## config.mk

```make
export PLATFORM = asap7
export DESIGN_NAME = arbitro_memoria
export DESIGN_NICKNAME = d
export VERILOG_FILES = /design/src/rtl/arbitro_memoria.sv
export SDC_FILE = /design/constraint.sdc
export NUM_CORES = 1
export LEC_CHECK = 0
export BUFFER_PORTS_ARGS = -buffer_cell BUFx2_ASAP7_75t_R
export CAP_MARGIN = 20
export CELL_PAD_IN_SITES_DETAIL_PLACEMENT = 1
export CELL_PAD_IN_SITES_GLOBAL_PLACEMENT = 2
export CORE_MARGIN = 2.5
export CORE_UTILIZATION = 28
export CORNER = WC
export CTS_CLUSTER_DIAMETER = 20
export DETAILED_ROUTE_END_ITERATION = 10
export PLACE_DENSITY = 0.81
export SLEW_MARGIN = 30
export SYNTH_ARGS = -nofsm -noshare
export SYNTH_HDL_FRONTEND = slang
export SYNTH_SLANG_ARGS = --single-unit
export TNS_END_PERCENT = 50
```

## constraint.sdc

```tcl
# times in ps, capacitances in fF
create_clock -name clock -period 840 [get_ports clock]
set_clock_uncertainty 20 [all_clocks]
set_input_delay 168 -clock clock [delete_from_list [all_inputs] [get_ports clock]]
set_output_delay 168 -clock clock [all_outputs]
set_load 0.5 [all_outputs]
```

## src/rtl/arbitro_memoria.sv

```systemverilog
// Round-robin arbiter sharing one memory port between fetch and load/store.
// Registers the winner onto the port, returns data with a one-cycle ack.
module arbitro_memoria #(
  parameter int WIDTH   = 32,
  parameter int TIMEOUT = 16
) (
  input  logic             clock,
  input  logic             reset,
  input  logic             req0,
  input  logic [WIDTH-1:0] addr0,
  input  logic             req1,
  input  logic [WIDTH-1:0] addr1,
  input  logic [WIDTH-1:0] wdata1,
  input  logic             we1,
  output logic             ack0,
  output logic             ack1,
  output logic [WIDTH-1:0] rdata,
  output logic             erro,
  output logic             seletor,
  output logic             mem_req,
  output logic [WIDTH-1:0] mem_addr,
  output logic [WIDTH-1:0] mem_wdata,
  output logic             mem_we,
  input  logic             mem_ready,
  input  logic [WIDTH-1:0] mem_rdata
);

  localparam int WDW = (TIMEOUT > 1) ? $clog2(TIMEOUT) : 1;
  localparam logic [WDW-1:0] WD_LAST = WDW'(TIMEOUT - 1);

  typedef enum logic [1:0] {
    IDLE = 2'd0,
    BUSY = 2'd1,
    DONE = 2'd2
  } state_t;

  state_t           state_q;
  logic             ptr_q;
  logic [WDW-1:0]   wd_q;
  logic             ack0_q;
  logic             ack1_q;
  logic [WIDTH-1:0] rdata_q;
  logic             erro_q;
  logic             sel_q;
  logic             mem_req_q;
  logic [WIDTH-1:0] addr_q;
  logic [WIDTH-1:0] wdata_q;
  logic             we_q;

  logic             win_d;
  logic             to_hit;

  // Winner: sole requester, else the one not granted last time.
  always_comb begin
    win_d = req1;
    if (req0 && req1) begin
      win_d = ~ptr_q;
    end
    to_hit = (TIMEOUT != 0) && (wd_q == WD_LAST);
  end

  // Grant / access / acknowledge sequencer with registered port outputs.
  always_ff @(posedge clock or posedge reset) begin
    if (reset) begin
      state_q   <= IDLE;
      ptr_q     <= 1'b1;
      wd_q      <= '0;
      ack0_q    <= 1'b0;
      ack1_q    <= 1'b0;
      rdata_q   <= '0;
      erro_q    <= 1'b0;
      sel_q     <= 1'b0;
      mem_req_q <= 1'b0;
      addr_q    <= '0;
      wdata_q   <= '0;
      we_q      <= 1'b0;
    end else begin
      unique case (state_q)
        IDLE: begin
          ack0_q <= 1'b0;
          ack1_q <= 1'b0;
          erro_q <= 1'b0;
          if (req0 || req1) begin
            sel_q     <= win_d;
            ptr_q     <= win_d;
            addr_q    <= win_d ? addr1 : addr0;
            wdata_q   <= win_d ? wdata1 : '0;
            we_q      <= win_d & we1;
            mem_req_q <= 1'b1;
            wd_q      <= '0;
            state_q   <= BUSY;
          end
        end
        BUSY: begin
          if (mem_ready) begin
            rdata_q   <= we_q ? '0 : mem_rdata;
            ack0_q    <= ~sel_q;
            ack1_q    <= sel_q;
            erro_q    <= 1'b0;
            mem_req_q <= 1'b0;
            state_q   <= DONE;
          end else if (to_hit) begin
            rdata_q   <= '0;
            ack0_q    <= ~sel_q;
            ack1_q    <= sel_q;
            erro_q    <= 1'b1;
            mem_req_q <= 1'b0;
            state_q   <= DONE;
          end else begin
            wd_q <= wd_q + 1'b1;
          end
        end
        DONE: begin
          ack0_q  <= 1'b0;
          ack1_q  <= 1'b0;
          erro_q  <= 1'b0;
          state_q <= IDLE;
        end
        default: begin
          state_q <= IDLE;
        end
      endcase
    end
  end

  assign ack0      = ack0_q;
  assign ack1      = ack1_q;
  assign rdata     = rdata_q;
  assign erro      = erro_q;
  assign seletor   = sel_q;
  assign mem_req   = mem_req_q;
  assign mem_addr  = addr_q;
  assign mem_wdata = wdata_q;
  assign mem_we    = we_q;

endmodule

```

## Word level (Yosys, flattened, before mapping)

Index checks and enable logic that the tools add are counted.

| storage, ports and cells | value |
|---|---|
| memories kept | 0 |
| ROM bits | 0 |
| logic and storage cells | 63 |
| input bits | 134 |
| bits in writable memories | 0 |
| bits in registers | 109 |
| output and inout port bits | 102 |
| bits in latches | 0 |

| operators by class | value |
|---|---|
| reduce and logical (&&, ||, !) cells | 13 |
| eq/ne operators | 7 |
| shifts and indexed selects | 0 |
| multiplexer cells | 27 |
| divide/modulo/power cells | 0 |
| order comparisons | 0 |
| add/subtract/negate cells | 1 |
| bitwise operators | 3 |
| multipliers | 0 |

Operators by type and width:

| operator | count |
|---|---|
| 32-bit two-way mux | 5 |
| 4-bit two-way mux | 3 |
| 1-bit two-way mux | 10 |
| 1-bit case mux with 2 select lines | 4 |
| 4-bit case mux with 2 select lines | 1 |
| 2-bit AND reduction | 4 |
| 2-bit two-way mux | 3 |
| 2-bit != test, second input constant | 3 |
| 2-bit nonzero test | 3 |
| 4-bit by 1-bit adder with 4-bit output, second input constant | 1 |
| 4-bit equality test, second input constant | 1 |
| 2-bit case mux with 2 select lines | 1 |
| 4-bit AND reduction | 1 |
| 3-bit != test, second input constant | 1 |
| 3-bit AND reduction | 1 |
| 2-bit by 1-bit equality test with 1-bit output, second input constant | 1 |
| 2-bit equality test, second input constant | 1 |
| 2-bit zero test | 1 |
| 1-bit NOT | 2 |
| 2-bit OR reduction | 1 |
| 1-bit AND | 1 |
| 1-bit logical AND | 1 |
| 1-bit logical OR | 1 |

## Longest topological paths before layout

| depth | value |
|---|---|
| depth in word-level cells | 4 |
| mapped depth | 8 |
| mapped depth without buffers | 6 |

## Least setup slack after synthesis

OpenSTA, ideal clock, no wires.

| timing path | value |
|---|---|
| path type | register to register |
| start point | register wd_q[0] |
| end point | register rdata_q[10] (netlist: rdata[10]) |
| path slack | 358.0 ps |
| cell stages (with the launch flop) | 9 |
| required time | 786.0 ps |
| path buffers | 2 |
| arrival | 428.0 ps |
| path through | DFFASRHQNx1 > BUFx6f > OR4x1 > AND2x2 > OR3x2 > INVx5 > BUFx6f > AND3x1 > AO21x2 |

| between the ends | value |
|---|---|
| word-level cells in the longest chain between the ends | 3 |

RTL lines:

| item | line | text |
|---|---|---|
| start: declaration | 39 | `logic [WDW-1:0] wd_q;` |
| start signal: assignment | 110 | `wd_q <= wd_q + 1'b1;` |
| 4-bit equality test | 59 | `to_hit = (TIMEOUT != 0) && (wd_q == WD_LAST);` |
| 2-bit nonzero test (no line) | - |  |
| 2-bit AND reduction (no line) | - |  |
| end signal: assignment | 96 | `rdata_q <= we_q ? '0 : mem_rdata;` |
| end: declaration | 42 | `logic [WIDTH-1:0] rdata_q;` |

No other way between the ends.
A chain may end at the register's enable or synchronous reset.

## Worst setup path in the final report

| timing path | value |
|---|---|
| start point | register wd_q[0] |
| end point | register rdata_q[14] (netlist: rdata[14]) |

Same word-level chain as after synthesis.

==> metrics.txt <==
overall die width=21.5 um; Worst path slowest cell=DFFASRHQNx1; global-route wire length before repair=3460 um; Synth cell types=23; CORE AREA=266 um2; Reg clk slew, reported paths=53 ps; Startpoint Class=flop; setup TNS=0 ps; Hold Violations, Final=0; Rows=60; WL M4=399 um; P&R area growth vs syn=33.6%; Reg2Reg Launch Point=wd_q[0]; Vert. Die Dim=21.5 um; Pwr Total=530 uW; DP Wirelength=1830 um; Port Buffers=235; largest net degree at the start of global routing=102; Root Buffer=BUFx4; wl on M2=859 um; syn avg cell area=0.146 um2; Num CTS Buffers=9; largest cells by area after synthesis=DFFASRHQNx1 (54%), INVx1 (6.4%), AO22x1 (5.7%); clk buf depth=2; synthesized instance count=522; Setup WS pre-CTS=232 ps; Initial DRC Count=149; Top Ports=236; final setup vio count=0; post-synth top area share=54.3%; Worst slew margin=40.5%; M3 WL=886 um; critical path class=flop to flop; residual DRC count=0; via count=6011; FFs w/ async S/R, synth=100%; Avg WL per Cell=2.44 um; H-Tree Level Count=3; unrepaired setup endpoints after global routing=false; register bit total from synthesis=109; CP Cell Sequence=OR4x1 > AND2x2 > OR3x2 > BUFx6f > BUFx6f > INVx5 > AND3x1 > AO21x2; Tcrit/Tclk final=72.8%; final net count=982; status=completed; Post-Syn Area=76.1 um2; Crit path required time=892 ps; final setup margin=228 ps; sequential cell area fraction in the yosys report=54.3%; hold slack=65.6 ps; P per Cell Area=5220 nW/um2; CP Launch Point=wd_q[0]; gr usage total=6.04%; fraction of layout cells with a size suffix above 1=43.1%; fmax=1630 MHz; Post-synth top flop=DFFASRHQNx1; Peak VDD IR=0.00178 V; Max stage delay on crit path=137 ps; CTS Hold Buffers Added=0; clock latency on the worst-skew pair=99 ps; Detail Route Antenna Nets=0; Total Die Area=461 um2; Starting Density=28.6%; Final Critical Period=612 ps; Max Slew Vio Count=0; Lkg Pwr=944 nW; vias per inst=6.18; most frequent cell after synthesis=INVx1; vias in the first global route=5722; post-cts resize count=0; Hold Startpoint=wdata1[14]; Worst EP arrival=663 ps; grt total ovfl=0; # diodes=0; # Post-CTS Setup Buffers=0; yosys warns=1; most used cell, CP=BUFx6f; CTS tree=done; Placer Congestion=0.516; Worst Path Max Fanout=34; clk sinks=109; Slew @ Worst Pin=190 ps; first-pass iteration count of the detailed router=4; Routed WL=2380 um; Yosys top cell by area=DFFASRHQNx1; Crit. End Element=flop; most frequent cells after synthesis=INVx1 (112), DFFASRHQNx1 (109), AO21x1 (41); HP Class=input pin to flop; max-cap violation count=0
worst max-delay path, delay by kind of cell (launching register included):
kind / cells / cell delay [ps]
buf+inv: 3 / 128
flops: 1 / 137
simple gates: 4 / 265
compound gates: 1 / 27
state kept, by name, summed over array words and instances, names as in the netlist, 2 cells and up:
| register | cells |
|---|---|
| mem_wdata | 32 |
| rdata | 32 |
| mem_addr | 32 |
| state_q | 2 |
| wd_q | 4 |
logic make-up after synthesis:
family,share of synthesized area [%]
compound gates,25.4
simple gates,9.28
flops,54.3
buf+inv,10.9
other cells,0.0575
cells in the final DEF, fill, tap and decap left out, drive strengths merged, types with 2 or more instances in the layout:
master,n
AND2,3
OAI21,5
OA211,34
AO22,33
INV,118
AO21,69
DFFASRHQN,109
OR4,2
NOR2,2
AND3,35
NAND2,35
TIEHI,109
BUF,256
OA21,36
OR3,2
path summary, 6_finish.rpt:
check                                end  slack, ps  cells after the start
max reg2reg                    rdata[14]        228                      8
min in group asynchronous  mem_wdata[20]         80                      2
max                            rdata[14]        228                      8
min                        mem_wdata[14]         66                      2
max in group asynchronous           ack1        515                      3
min reg2reg                    rdata[29]         82                      2
stage by stage:
| step | area [um2] | util, % | std cells |
|---|---|---|---|
| after global routing | 102 | 38.2 | 972 |
| final | 102 | 38.2 | 972 |
| after CTS | 100 | 37.8 | 967 |
| after global placement | 98.7 | 37.1 | 952 |
| after detailed placement | 98.7 | 37.1 | 952 |
| after floorplan | 80.8 | - | 630 |
cell type report:
class	instances	area (um2)
fillers	1685	164
flip-flops and latches	109	41.3
multi-input cells	259	26.4
repair buffers	247	18.9
inverters	113	5.06
tie cells	109	4.77
well taps	120	3.50
clock buffers	9	0.919
clock inverters	6	0.787
per-layer routing:
layer | part of all wire, % | global-route usage [%]
M2 | 36 | 12.3
M3 | 37 | 9.52
M7 | 0 | 0
M4 | 17 | 5.09
M6 | 0 | 0
M5 | 9.7 | 3.49
power breakdown:
part	internal [mW]	leakage, nW	switching (mW)	total, mW
registers	0.191	243	0.0259	0.217
clock network	0.0189	24.5	0.0423	0.0612
logic	0.135	676	0.116	0.252
total	0.345	944	0.184	0.530
Note: power is estimated with default switching activity, not from simulation.
